## src/rtl/display_pkg.sv

```systemverilog
// Shared constants for the multiplexed 7-segment display scanner: segment patterns and parameter defaults.
// Patterns are active-low {g,f,e,d,c,b,a}. No logic, no latency, no flow control.
package display_pkg;

  localparam int DIGITS_DEF      = 4;
  localparam int SLOT_CYCLES_DEF = 5000;
  localparam int BRIGHT_W_DEF    = 4;

  localparam logic [6:0] SEG_BLANK = 7'h7F;

  localparam logic [6:0] SEG_HEX [16] = '{
    7'h40, 7'h79, 7'h24, 7'h30, 7'h19, 7'h12, 7'h02, 7'h78,
    7'h00, 7'h10, 7'h08, 7'h03, 7'h46, 7'h21, 7'h06, 7'h0E
  };

endpackage

```

## src/rtl/seg_decode.sv

```systemverilog
// Hex nibble to active-low segments {dp,g,f,e,d,c,b,a}; blank forces a-g off, dp still honoured.
// Purely combinational, zero latency, no backpressure.
module seg_decode
  import display_pkg::*;
(
  input  logic [3:0] nibble,
  input  logic       blank,
  input  logic       dp,
  output logic [7:0] seg
);

  assign seg = {~dp, (blank ? SEG_BLANK : SEG_HEX[nibble])};

endmodule

```

## src/rtl/display_scan.sv

```systemverilog
// Multiplexed 7-segment scanner with frame-synchronous value update and PWM brightness; an/sseg registered
// (1 cycle after index/sub-phase). No backpressure: last load wins. DISPLAY_SCAN_LZB_EN enables zero blanking.
module display_scan
  import display_pkg::*;
#(
  parameter int DIGITS      = DIGITS_DEF,
  parameter int SLOT_CYCLES = SLOT_CYCLES_DEF,
  parameter int BRIGHT_W    = BRIGHT_W_DEF
) (
  input  logic                  clk,
  input  logic                  rst,
  input  logic [4*DIGITS-1:0]   value,
  input  logic [DIGITS-1:0]     dp,
  input  logic                  load,
  input  logic [BRIGHT_W-1:0]   brightness,
  input  logic                  lz_blank,
  output logic [DIGITS-1:0]     an,
  output logic [7:0]            sseg,
  output logic                  frame_done
);

  localparam int CNT_W      = $clog2(SLOT_CYCLES);
  localparam int IDX_W      = (DIGITS > 1) ? $clog2(DIGITS) : 1;
  localparam int SUB_CYCLES = SLOT_CYCLES >> BRIGHT_W;
  localparam int SUB_W      = (SUB_CYCLES > 1) ? $clog2(SUB_CYCLES) : 1;
  localparam logic [BRIGHT_W-1:0] BRIGHT_MAX = '1;

  logic [CNT_W-1:0]    pre_cnt;
  logic [SUB_W-1:0]    sub_cnt;
  logic [BRIGHT_W-1:0] sub_phase;
  logic [IDX_W-1:0]    idx;
  logic                slot_tick;
  logic                frame_tick;
  logic                pending;
  logic [4*DIGITS-1:0] stage_val;
  logic [4*DIGITS-1:0] disp_val;
  logic [DIGITS-1:0]   stage_dp;
  logic [DIGITS-1:0]   disp_dp;
  logic [3:0]          cur_nib;
  logic                cur_dp;
  logic                cur_blank;
  logic                lit;
  logic [7:0]          cur_seg;

  assign slot_tick  = (pre_cnt == CNT_W'(SLOT_CYCLES - 1));
  assign frame_tick = slot_tick && (idx == IDX_W'(DIGITS - 1));

  // Sub-phase saturates so a slot length that is not an exact multiple still ends dark-safe.
  always_ff @(posedge clk) begin
    if (!rst) begin
      pre_cnt   <= '0;
      sub_cnt   <= '0;
      sub_phase <= '0;
      idx       <= '0;
    end else if (slot_tick) begin
      pre_cnt   <= '0;
      sub_cnt   <= '0;
      sub_phase <= '0;
      idx       <= frame_tick ? '0 : idx + 1'b1;
    end else begin
      pre_cnt <= pre_cnt + 1'b1;
      if (sub_cnt == SUB_W'(SUB_CYCLES - 1)) begin
        sub_cnt <= '0;
        if (sub_phase != BRIGHT_MAX) sub_phase <= sub_phase + 1'b1;
      end else begin
        sub_cnt <= sub_cnt + 1'b1;
      end
    end
  end

  // The boundary copy uses the old staging contents, so a load on that same cycle waits a frame.
  always_ff @(posedge clk) begin
    if (!rst) begin
      pending    <= 1'b0;
      stage_val  <= '0;
      stage_dp   <= '0;
      disp_val   <= '0;
      disp_dp    <= '0;
      frame_done <= 1'b0;
    end else begin
      frame_done <= frame_tick;
      if (frame_tick && pending) begin
        disp_val <= stage_val;
        disp_dp  <= stage_dp;
      end
      if (load) begin
        stage_val <= value;
        stage_dp  <= dp;
        pending   <= 1'b1;
      end else if (frame_tick) begin
        pending <= 1'b0;
      end
    end
  end

  always_comb begin
    cur_nib = '0;
    cur_dp  = 1'b0;
    for (int i = 0; i < DIGITS; i++) begin
      if (idx == IDX_W'(i)) begin
        cur_nib = disp_val[4*i +: 4];
        cur_dp  = disp_dp[i];
      end
    end
  end

`ifdef DISPLAY_SCAN_LZB_EN
  logic [DIGITS-1:0] lz_mask;

  always_comb begin
    logic zero_run;
    zero_run = 1'b1;
    lz_mask  = '0;
    for (int i = DIGITS - 1; i >= 1; i--) begin
      zero_run   = zero_run && (disp_val[4*i +: 4] == 4'h0);
      lz_mask[i] = zero_run;
    end
  end

  assign cur_blank = lz_blank && lz_mask[idx];
`else
  assign cur_blank = lz_blank & 1'b0;
`endif

  assign lit = (brightness == BRIGHT_MAX) || (sub_phase < brightness);

  seg_decode u_seg_decode (
    .nibble (cur_nib),
    .blank  (cur_blank),
    .dp     (cur_dp),
    .seg    (cur_seg)
  );

  // Anodes forced off on the slot's last cycle so the index change never overlaps a lit digit.
  always_ff @(posedge clk) begin
    if (!rst) begin
      an   <= '1;
      sseg <= 8'hFF;
    end else begin
      an   <= (lit && !slot_tick) ? ~(DIGITS'(1) << idx) : '1;
      sseg <= cur_seg;
    end
  end

endmodule

```

## config.mk

```make
export PLATFORM = asap7
export DESIGN_NAME = display_scan
export DESIGN_NICKNAME = d
export VERILOG_FILES = /design/src/rtl/display_pkg.sv /design/src/rtl/seg_decode.sv /design/src/rtl/display_scan.sv
export SDC_FILE = /design/constraint.sdc
export NUM_CORES = 1
export LEC_CHECK = 0
export ABC_AREA = 1
export BUFFER_PORTS_ARGS = -buffer_cell BUFx4_ASAP7_75t_R
export CORE_AREA = 1 1 9.8 13.5
export CORNER = TC
export CTS_CLUSTER_DIAMETER = 40
export DETAILED_ROUTE_END_ITERATION = 10
export DIE_AREA = 0 0 10.8 14.5
export GPL_TIMING_DRIVEN = 1
export PLACE_DENSITY = 0.91
export SLEW_MARGIN = 20
export SYNTH_ARGS = -nofsm -noshare
export SYNTH_HDL_FRONTEND = slang
export SYNTH_SLANG_ARGS = --single-unit
```

## constraint.sdc

```tcl
# times in ps, capacitances in fF
create_clock -name clk -period 360 [get_ports clk]
set_clock_uncertainty 15 [all_clocks]
set_input_delay 54 -clock clk [delete_from_list [all_inputs] [get_ports clk]]
set_output_delay 54 -clock clk [all_outputs]
set_load 0.5 [all_outputs]
```

==> results of run 1 <==
-- critical path, delay by kind of cell, from the launching register on --
family             cells  cell delay (ps)
AOI/OAI and AO/OA      1               16
and+or+nand+nor        7              178
DFF                    1               91
-- kinds of logic (layout without fill, tap and decap cells) --
family	after synthesis	in the layout	share of synthesized area [%]
buffers and inverters	113	172	9.50
DFF	82	82	37.7
and+or+nand+nor	162	162	28.5
AOI/OAI and AO/OA	137	137	23.5
xor gates and xnor gates	3	3	0.759
-- final cells by class --
| cell class | count | area [sq um] | area share [%] |
|---|---|---|---|
| clock buffer | 14 | 2.08 | 2.88 |
| clock inverter | 1 | 0.102 | 0.141 |
| inverter | 90 | 4.04 | 5.57 |
| multi-input combinational | 302 | 33.5 | 46.2 |
| sequential | 82 | 23.9 | 33.0 |
| tap | 92 | 2.68 | 3.70 |
| timing repair buffer | 67 | 6.21 | 8.57 |
-- power by group through the flow --
stage          Combinational, mW  Sequential (mW)  Clock [mW]
2_1_floorplan             0.0365            0.288           0
3_3_place_gp              0.0467            0.288           0
3_5_place_dp              0.0474            0.289           0
4_1_cts                   0.0476            0.277       0.207
5_1_grt                   0.0535            0.278       0.216
6_report                  0.0511            0.277       0.207
-- flip-flops by register name (all words and copies together), names as in the netlist, 4 cells and up --
name       flops
disp_val      16
stage_val     16
pre_cnt       13
sub_cnt        9
sseg           8
an             4
disp_dp        4
stage_dp       4
sub_phase      4
-- through the flow --
stage	utilization [%]	worst slack, ps	power [mW]	area [sq um]
6_report	66.7	45.4	0.535	72.5
5_1_grt	66.7	36.0	0.547	72.5
4_1_cts	65.4	47.4	0.532	71.1
3_5_place_dp	63.4	47.7	0.336	68.9
3_3_place_gp	63.4	50.7	0.335	68.9
2_1_floorplan	-	57.8	0.325	63.4
-- Yosys cell counts (2+ instances only) --
cell      instances  area (sq um)
INVx2             3         0.175
NAND2x1          35          3.06
AOI21x1          35          4.08
AO21x1           16          1.40
OAI21x1          33          3.85
OA21x2           49          5.00
BUFx2            18          1.31
NOR3x1           13          2.08
BUFx3             3         0.262
NOR2x2            6         0.875
AND2x2           11         0.962
XNOR2x2           2         0.321
NOR2x1           43          3.76
AND4x1            3         0.306
NAND2x2           4         0.583
DFFHQNx1         82          23.9
INVx1            85          3.72
OR3x1             5         0.437
NAND3x1          32          5.13
AND3x1           10         0.875
INVx3             2         0.146
AOI22x1           3         0.437
-- layer usage --
metal  share of wire (%)  up-vias  track usage (%)
M1                     -     1697                -
M4                   7.4       28             2.72
M3                    56      127             17.6
M6                     0        0                0
M5                   2.2        0             2.73
M7                     0        -                0
M2                    34     2071             14.8
-- worst max-delay path by stage --
stage | from | depth (start not counted) | endpoint
after floorplan | idx[1]$_SDFFE_PN0P_ | 7 | sseg[2]$_SDFF_PN1_
after global placement | idx[0]$_SDFFE_PN0P_ | 9 | sseg[1]$_SDFF_PN1_
after detailed placement | idx[0]$_SDFFE_PN0P_ | 8 | sseg[3]$_SDFF_PN1_
after CTS | idx[0]$_SDFFE_PN0P_ | 8 | sseg[3]$_SDFF_PN1_
after global routing | pre_cnt[0]$_SDFF_PP0_ | 7 | sub_cnt[7]$_SDFF_PP0_
final | idx[0]$_SDFFE_PN0P_ | 8 | sseg[3]$_SDFF_PN1_
==> results.yml, run 1 <==
pwr:
  leakage_nw: 63.6
  switchingPower_uw: 122
  comb_power_share_pct: 9.5
  p_per_area_nw_per_um2: 7380
  internal_power_uw: 413
  ir_drop_mv: 2.98
  clockPowerShare_pct: 38.6
  pwr-share-seq_pct: 51.8
  p_sw_share_pct: 22.7
clock_network:
  postCtsHoldBufs: 0
  htree_levels: 3
  clockBufferDepth: 2
  cts_tree: "done"
  clk_pin_slew_ps: 25
  cts.sinks: 82
  cts_buffers: 9
  cts_root_buffer: "BUFx4"
  clk_latency_ps: 65
  postCtsResizedCells: 0
  postCtsSetupRepairBufs: 0
worst_hold_path:
  holdPathStages: 2
  min_delay_worst_endpoint: "stage_val[15]$_SDFFE_PN0P_"
  hold_class: "in -> reg"
  hp-start: "value[15]"
drt:
  drt_iter0_drc: 136
  wl_um: 947
  ant_nets: 0
  vias_per_cell: 6.05
  post_drt_wl_per_cell_um: 1.46
  drt-m2-wl_um: 325
  wl_m3_um: 529
  wl_m4_um: 70
  first_pass_iters: 4
  route.detailed.drc: 0
  num_vias: 3923
timing:
  min_period_over_period_pct: 87.4
  rsz0062_at_grt: "false"
  fmax_mhz: 3180
  tightest_slew_ps: 135
  slew_violations: 0
  post-route-min-period_ps: 315
  relSlewSlack_pct: 57.9
  hold_ws_ps: 5.39
  finalSetupViolCount: 0
  hold_viol: 0
  setup_tns_ps: 0
setup_path:
  r2r_slack_ps: 45
  r2r_cells: 8
  r2r-end: "sseg[3]$_SDFF_PN1_"
  crit_path_cell_trace: "NOR2x1 -> NAND2x1 -> NAND2x1 -> NOR2x1 -> NAND2x1 -> NOR2x1 -> OAI21x1 -> NAND2x1"
  r2r-start: "idx[0]$_SDFFE_PN0P_"
  crit_type: "reg -> reg"
  path_common_cell: "NAND2x1"
  critPathRequiredTime_ps: 397
  worst_path_max_delay_cell: "DFFHQNx1"
  crit_path_end_kind: "flip-flop"
  crit_arrival_ps: 351
  crit_path_max_incr_delay_ps: 91
  startpoint_type: "flip-flop"
  crit_fanout: 6
synthesis:
  netlist_instances: 497
  ys_seq_area_share_pct: 37.7
  synthArstFlopShare_pct: 0
  synth_area_sq_um: 63.4
  syn-num-nets: 525
  ys_ff_latch: 82
  avgSynthCellArea_sq_um: 0.128
  ys.flop_type: "DFFHQNx1"
  synth_cell_type_count: 26
  ys_warn_count: 1
final_layout:
  drive_above_1_share_pct: 28.8
  final_cell_mix: "INVx1, DFFHQNx1, OA21x2"
  layout.cells.non_filler: 648
  num-nets-final: 580
  fillers: 511
  area_growth_pct: 14.4
  diodes: 0
  final_common_cell: "INVx1"
floorplanning:
  die_h_um: 14.5
  fp.dieW_um: 10.8
  initial_core_util_pct: 58.3
  coreArea_sq_um: 109
  io_pins: 41
  die_area_sq_um: 157
  rows: 46
outcome:
  outcome: "completed"
placement:
  hpwl_um: 711
  globalplace.congestion: 0.530
  place_inst: 614
  port_buffers: 39
global_route:
  grt_pass1_vias: 3876
  track_usage_pct: 7.87
  overflow: 0
  grt_max_degree: 30
  grt_pass1_wl_um: 1600
job:
  maxCapViolCount: 0
Power figures use the tool's default switching activity.
==> run 2: changes to the inputs <==
Settings changed: CORE_AREA 1 1 9.8 13.5 to 1 1 11.2 15.4, DIE_AREA 0 0 10.8 14.5 to 0 0 12.2 16.4, PLACE_DENSITY 0.91 to 0.74.
==> run 2 against run 1 <==
Compared with the run above:
- setup slack got worse by 5.1 ps
- routed wire length fell by 4.2%
- fmax fell by 1.6%
- highest routed layer unchanged
- final cell count rose by 2.5%
- largest cell class unchanged
- via count fell by 3.3%
- critical endpoint is now sseg[2]$_SDFF_PN1_
- sequential power barely moved
- die area rose by 28%
- count of clock-buffer cells in the layout did not move
- design area rose by 0.56%
- first-iteration DRC count fell by 63%
- power fell by 3.2%
- global-route usage fell by 2.0 points
==> results.yml, run 2 (synthesized netlist as in run 1, its figures left out) <==
outcome:
  outcome: "completed"
final_layout:
  diodes: 0
  final_common_cell: "INVx1"
  top_regs: "disp_val x16, stage_val x16, pre_cnt x13"
  area_growth_pct: 15.0
  num-nets-final: 581
  layout.cells.non_filler: 664
  drive_above_1_share_pct: 29.0
  fillers: 728
  final_cell_mix: "INVx1, DFFHQNx1, OA21x2"
clock_network:
  postCtsSetupRepairBufs: 0
  clk_pin_slew_ps: 25
  htree_levels: 3
  clk_latency_ps: 64
  cts_tree: "done"
  clockBufferDepth: 2
  cts.sinks: 82
  cts_buffers: 9
  cts_root_buffer: "BUFx4"
timing:
  rsz0062_at_grt: "false"
  post-route-min-period_ps: 320
  min_period_over_period_pct: 88.8
  relSlewSlack_pct: 58.5
  fin_ws_ps: 40.3
  tightest_slew_ps: 133
  fmax_mhz: 3130
  finalSetupViolCount: 0
  slew_violations: 0
  setup_tns_ps: 0
  hold_viol: 0
setup_path:
  cp-startpoint: "idx[0]$_SDFFE_PN0P_"
  worst_path_max_delay_cell: "DFFHQNx1"
  crit_path_cell_trace: "NOR2x1 -> AO21x1 -> OAI21x1 -> INVx2 -> OR3x1 -> NAND2x2"
  crit_type: "reg -> reg"
  crit_path_max_incr_delay_ps: 92
  critPathRequiredTime_ps: 395
  path_buf_inv: 1
  r2r-start: "idx[0]$_SDFFE_PN0P_"
  crit_arrival_ps: 355
  r2r_slack_ps: 40
  crit_path_end_kind: "flip-flop"
  cp_top_family: "simple AND/OR/NAND/NOR gates"
  startpoint_type: "flip-flop"
  crit_fanout: 7
pwr:
  ir_drop_mv: 2.92
  leakage_nw: 63.6
  power.total_uw: 518
  p_per_area_nw_per_um2: 7110
drt:
  first_pass_iters: 3
  wl_um: 907
  route.detailed.drc: 0
  wl_m3_um: 489
  ant_nets: 0
  post_drt_wl_per_cell_um: 1.37
  wl_m4_um: 50
  num_vias: 3795
  vias_per_cell: 5.72
  drt-m2-wl_um: 340
  drt_iter0_drc: 50
floorplanning:
  die_area_sq_um: 200
  io_pins: 41
  coreArea_sq_um: 145
  initial_core_util_pct: 43.6
  fp.dieW_um: 12.2
  rows: 53
  die_h_um: 16.4
worst_hold_path:
  hold_class: "in -> reg"
  hp-start: "rst"
global_route:
  grt_pass1_vias: 3709
  grt_pass1_wl_um: 1550
  track_usage_pct: 5.83
  grt_max_degree: 30
  overflow: 0
placement:
  hpwl_um: 694
  globalplace.congestion: 0.516
  port_buffers: 39
  place_inst: 628
  dpl_worst_slack_ps: 43.3
job:
  maxCapViolCount: 0
==> run 2: repair_timing <==
action	CTS	global route
resized for setup	0	0
hold endpoints to repair	0	20
hold buffers	0	20
==> run 2: area by class of cell <==
cell class / count / area (sq um) / share of cell area [%]
inverters: 90 / 4.04 / 5.54
well taps: 106 / 3.09 / 4.24
clock buffers: 14 / 1.82 / 2.50
flip-flops and latches: 82 / 23.9 / 32.8
clock inverters: 2 / 0.175 / 0.240
multi-input cells: 302 / 33.5 / 45.9
repair buffers: 68 / 6.40 / 8.78
==> run 2: per-layer routing <==
metal	global-route usage, %	vias to the layer above	share of wire (%)
M6	0	0	0
M3	12.5	90	54
M5	2.20	0	3.0
M2	11.7	1978	37
M4	1.79	27	5.5
M7	0	-	0
M1	-	1700	-
==> run 2: path summary, 6_finish.rpt <==
kind                              to  cells past startpoint
max reg2reg       sseg[2]$_SDFF_PN1_                      6
max               sseg[2]$_SDFF_PN1_                      6
min               sseg[6]$_SDFF_PN1_                      2
min reg2reg  disp_dp[1]$_SDFFE_PN0P_                      3
==> run 2: power by group <==
part           switching (mW)  internal, mW
sequential            0.00308         0.274
combinational          0.0256        0.0254
clock                  0.0923        0.0974
==> run 2: per-stage QoR <==
step | area [sq um] | hold slack [ps] | utilization [%]
3_5_place_dp | 69.4 | 48.7 | 47.8
3_3_place_gp | 69.4 | 48.3 | 47.8
2_1_floorplan | 63.4 | 46.0 | -
6_report | 72.9 | 13.7 | 50.2
4_1_cts | 71.4 | 0.0630 | 49.2
5_1_grt | 72.9 | 13.4 | 50.2
==> run 3: changes to the inputs <==
Settings changed: MAX_ROUTING_LAYER from default to M5, RECOVER_POWER from default to 100.
==> run 3 against run 2 <==
Compared with the run above:
- routed wire length grew 2.4%
- combinational power about the same
- fmax decreased by 2.9%
- setup slack got worse by 9.7 ps
- final cell count is 0.15% lower
- non-clock buffer count unchanged
- design area shrank 0.36%
- register-to-register slack lost 9.7 ps
- power is 0.18% higher
- sequential share of layout area is 0.12 points higher
- utilization decreased by 0.18 points
- critical endpoint is now sseg[0]$_SDFF_PN1_
==> results.yml, run 3 (synthesized netlist as in run 1, its figures left out) <==
timing:
  hold_viol: 0
  post-route-min-period_ps: 329
  fmax_mhz: 3040
  finalSetupViolCount: 0
  relSlewSlack_pct: 58.2
  tightest_slew_ps: 134
  slew_violations: 0
  min_period_over_period_pct: 91.5
  setup_tns_ps: 0
  rsz0062_at_grt: "false"
drt:
  num_vias: 3867
  vias_per_cell: 5.83
  post_drt_wl_per_cell_um: 1.40
  route.detailed.drc: 0
  wl_um: 929
  ant_nets: 0
  first_pass_iters: 4
  drt_iter0_drc: 56
global_route:
  grt_max_degree: 30
  grt_pass1_vias: 3807
  track_usage_pct: 7.86
  overflow: 0
  grt_pass1_wl_um: 1610
setup_path:
  crit_type: "reg -> reg"
  crit_arrival_ps: 365
  crit_path_max_incr_delay_ps: 84
  critPathRequiredTime_ps: 396
  startpoint_type: "flip-flop"
  r2r_cells: 7
  worst_path_max_delay_cell: "DFFHQNx1"
  r2r-end: "sseg[0]$_SDFF_PN1_"
  r2r_slack_ps: 31
  cp-startpoint: "idx[0]$_SDFFE_PN0P_"
  crit_fanout: 9
  crit_path_end_kind: "flip-flop"
  r2r-start: "idx[0]$_SDFFE_PN0P_"
  crit_path_cell_trace: "NOR2x1 -> AOI22x1 -> NAND2x2 -> INVx2 -> NOR2x2 -> OAI21x1 -> NAND2x1"
pwr:
  ir_drop_mv: 2.23
  p_per_area_nw_per_um2: 7140
  leakage_nw: 63.3
floorplanning:
  io_pins: 41
  rows: 53
  fp.dieW_um: 12.2
  coreArea_sq_um: 145
  die_area_sq_um: 200
  die_h_um: 16.4
  initial_core_util_pct: 43.6
final_layout:
  drive_above_1_share_pct: 28.4
  final_cell_mix: "INVx1, DFFHQNx1, OA21x2"
  fillers: 734
  fin_area_sq_um: 72.6
  diodes: 0
  area_growth_pct: 14.6
  num-nets-final: 581
  top_regs: "disp_val x16, stage_val x16, pre_cnt x13"
  final_common_cell: "INVx1"
worst_hold_path:
  holdPathStages: 2
  hold_class: "in -> reg"
  min_delay_worst_endpoint: "sseg[6]$_SDFF_PN1_"
  hp-start: "rst"
clock_network:
  cts_tree: "done"
  cts.sinks: 82
  postCtsResizedCells: 0
  htree_levels: 3
  cts_buffers: 9
  postCtsSetupRepairBufs: 0
  clockBufferDepth: 2
  clk_pin_slew_ps: 25
  clk_latency_ps: 65
  cts_root_buffer: "BUFx4"
job:
  maxCapViolCount: 0
placement:
  globalplace.congestion: 0.559
  hpwl_um: 701
  port_buffers: 39
  placed_area_sq_um: 69.4
outcome:
  outcome: "completed"
==> run 3: through the flow <==
stage / util (%) / worst slack (ps) / hold WS [ps] / power, mW / instances
after floorplan: - / 57.8 / 46.0 / 0.325 / 497
after global placement: 47.8 / 46.5 / 48.3 / 0.336 / 628
after detailed placement: 47.8 / 44.6 / 49.0 / 0.336 / 628
after CTS: 49.4 / 43.6 / 0.126 / 0.519 / 648
after global routing: 50.0 / 14.7 / 13.3 / 0.532 / 663
final: 50.0 / 30.7 / 13.9 / 0.519 / 663
==> run 3: layout make-up <==
cell class / instances / area (sq um) / area share [%]
flip-flops and latches: 82 / 23.9 / 32.9
clock inverters: 2 / 0.175 / 0.241
repair buffers: 68 / 6.36 / 8.75
multi-input cells: 302 / 33.3 / 45.8
inverters: 90 / 4.02 / 5.54
well taps: 106 / 3.09 / 4.26
clock buffers: 13 / 1.79 / 2.47
==> run 3: worst max-delay path: cells and delay by family, from the launching register on <==
family / cells / cell delay, ps
compound gates: 2 / 47
buf+inv: 1 / 32
flops: 1 / 84
simple gates: 4 / 136
==> run 3: how the worst max path moves through the flow <==
stage / end / slack [ps] / cells after the start
finish: sseg[0]$_SDFF_PN1_ / 31 / 7
global route: sseg[0]$_SDFF_PN1_ / 15 / 7
CTS: sseg[3]$_SDFF_PN1_ / 44 / 7
detailed placement: sseg[2]$_SDFF_PN1_ / 45 / 6
global placement: sseg[2]$_SDFF_PN1_ / 47 / 6
floorplan: sseg[2]$_SDFF_PN1_ / 58 / 7
==> run 3: layer usage <==
layer / global-route usage [%] / routed length (um) / vias to the layer above
M1: - / - / 1699
M2: 12.4 / 359 / 2045
M3: 13.2 / 503 / 97
M4: 1.73 / 43 / 26
M5: 1.93 / 23 / 0
M6: - / 0 / 0
M7: - / 0 / -
==> run 3: report_power, final <==
part           internal, mW  switching [mW]
clock                0.0971          0.0938
sequential            0.274         0.00292
combinational        0.0253          0.0257
==> run 3: timing repair <==
| action | 4_1_cts | 5_1_grt |
|---|---|---|
| hold endpoints to repair | 5 | 15 |
| hold buffers | 5 | 15 |
| endpoints found under the setup margin | 0 | 0 |
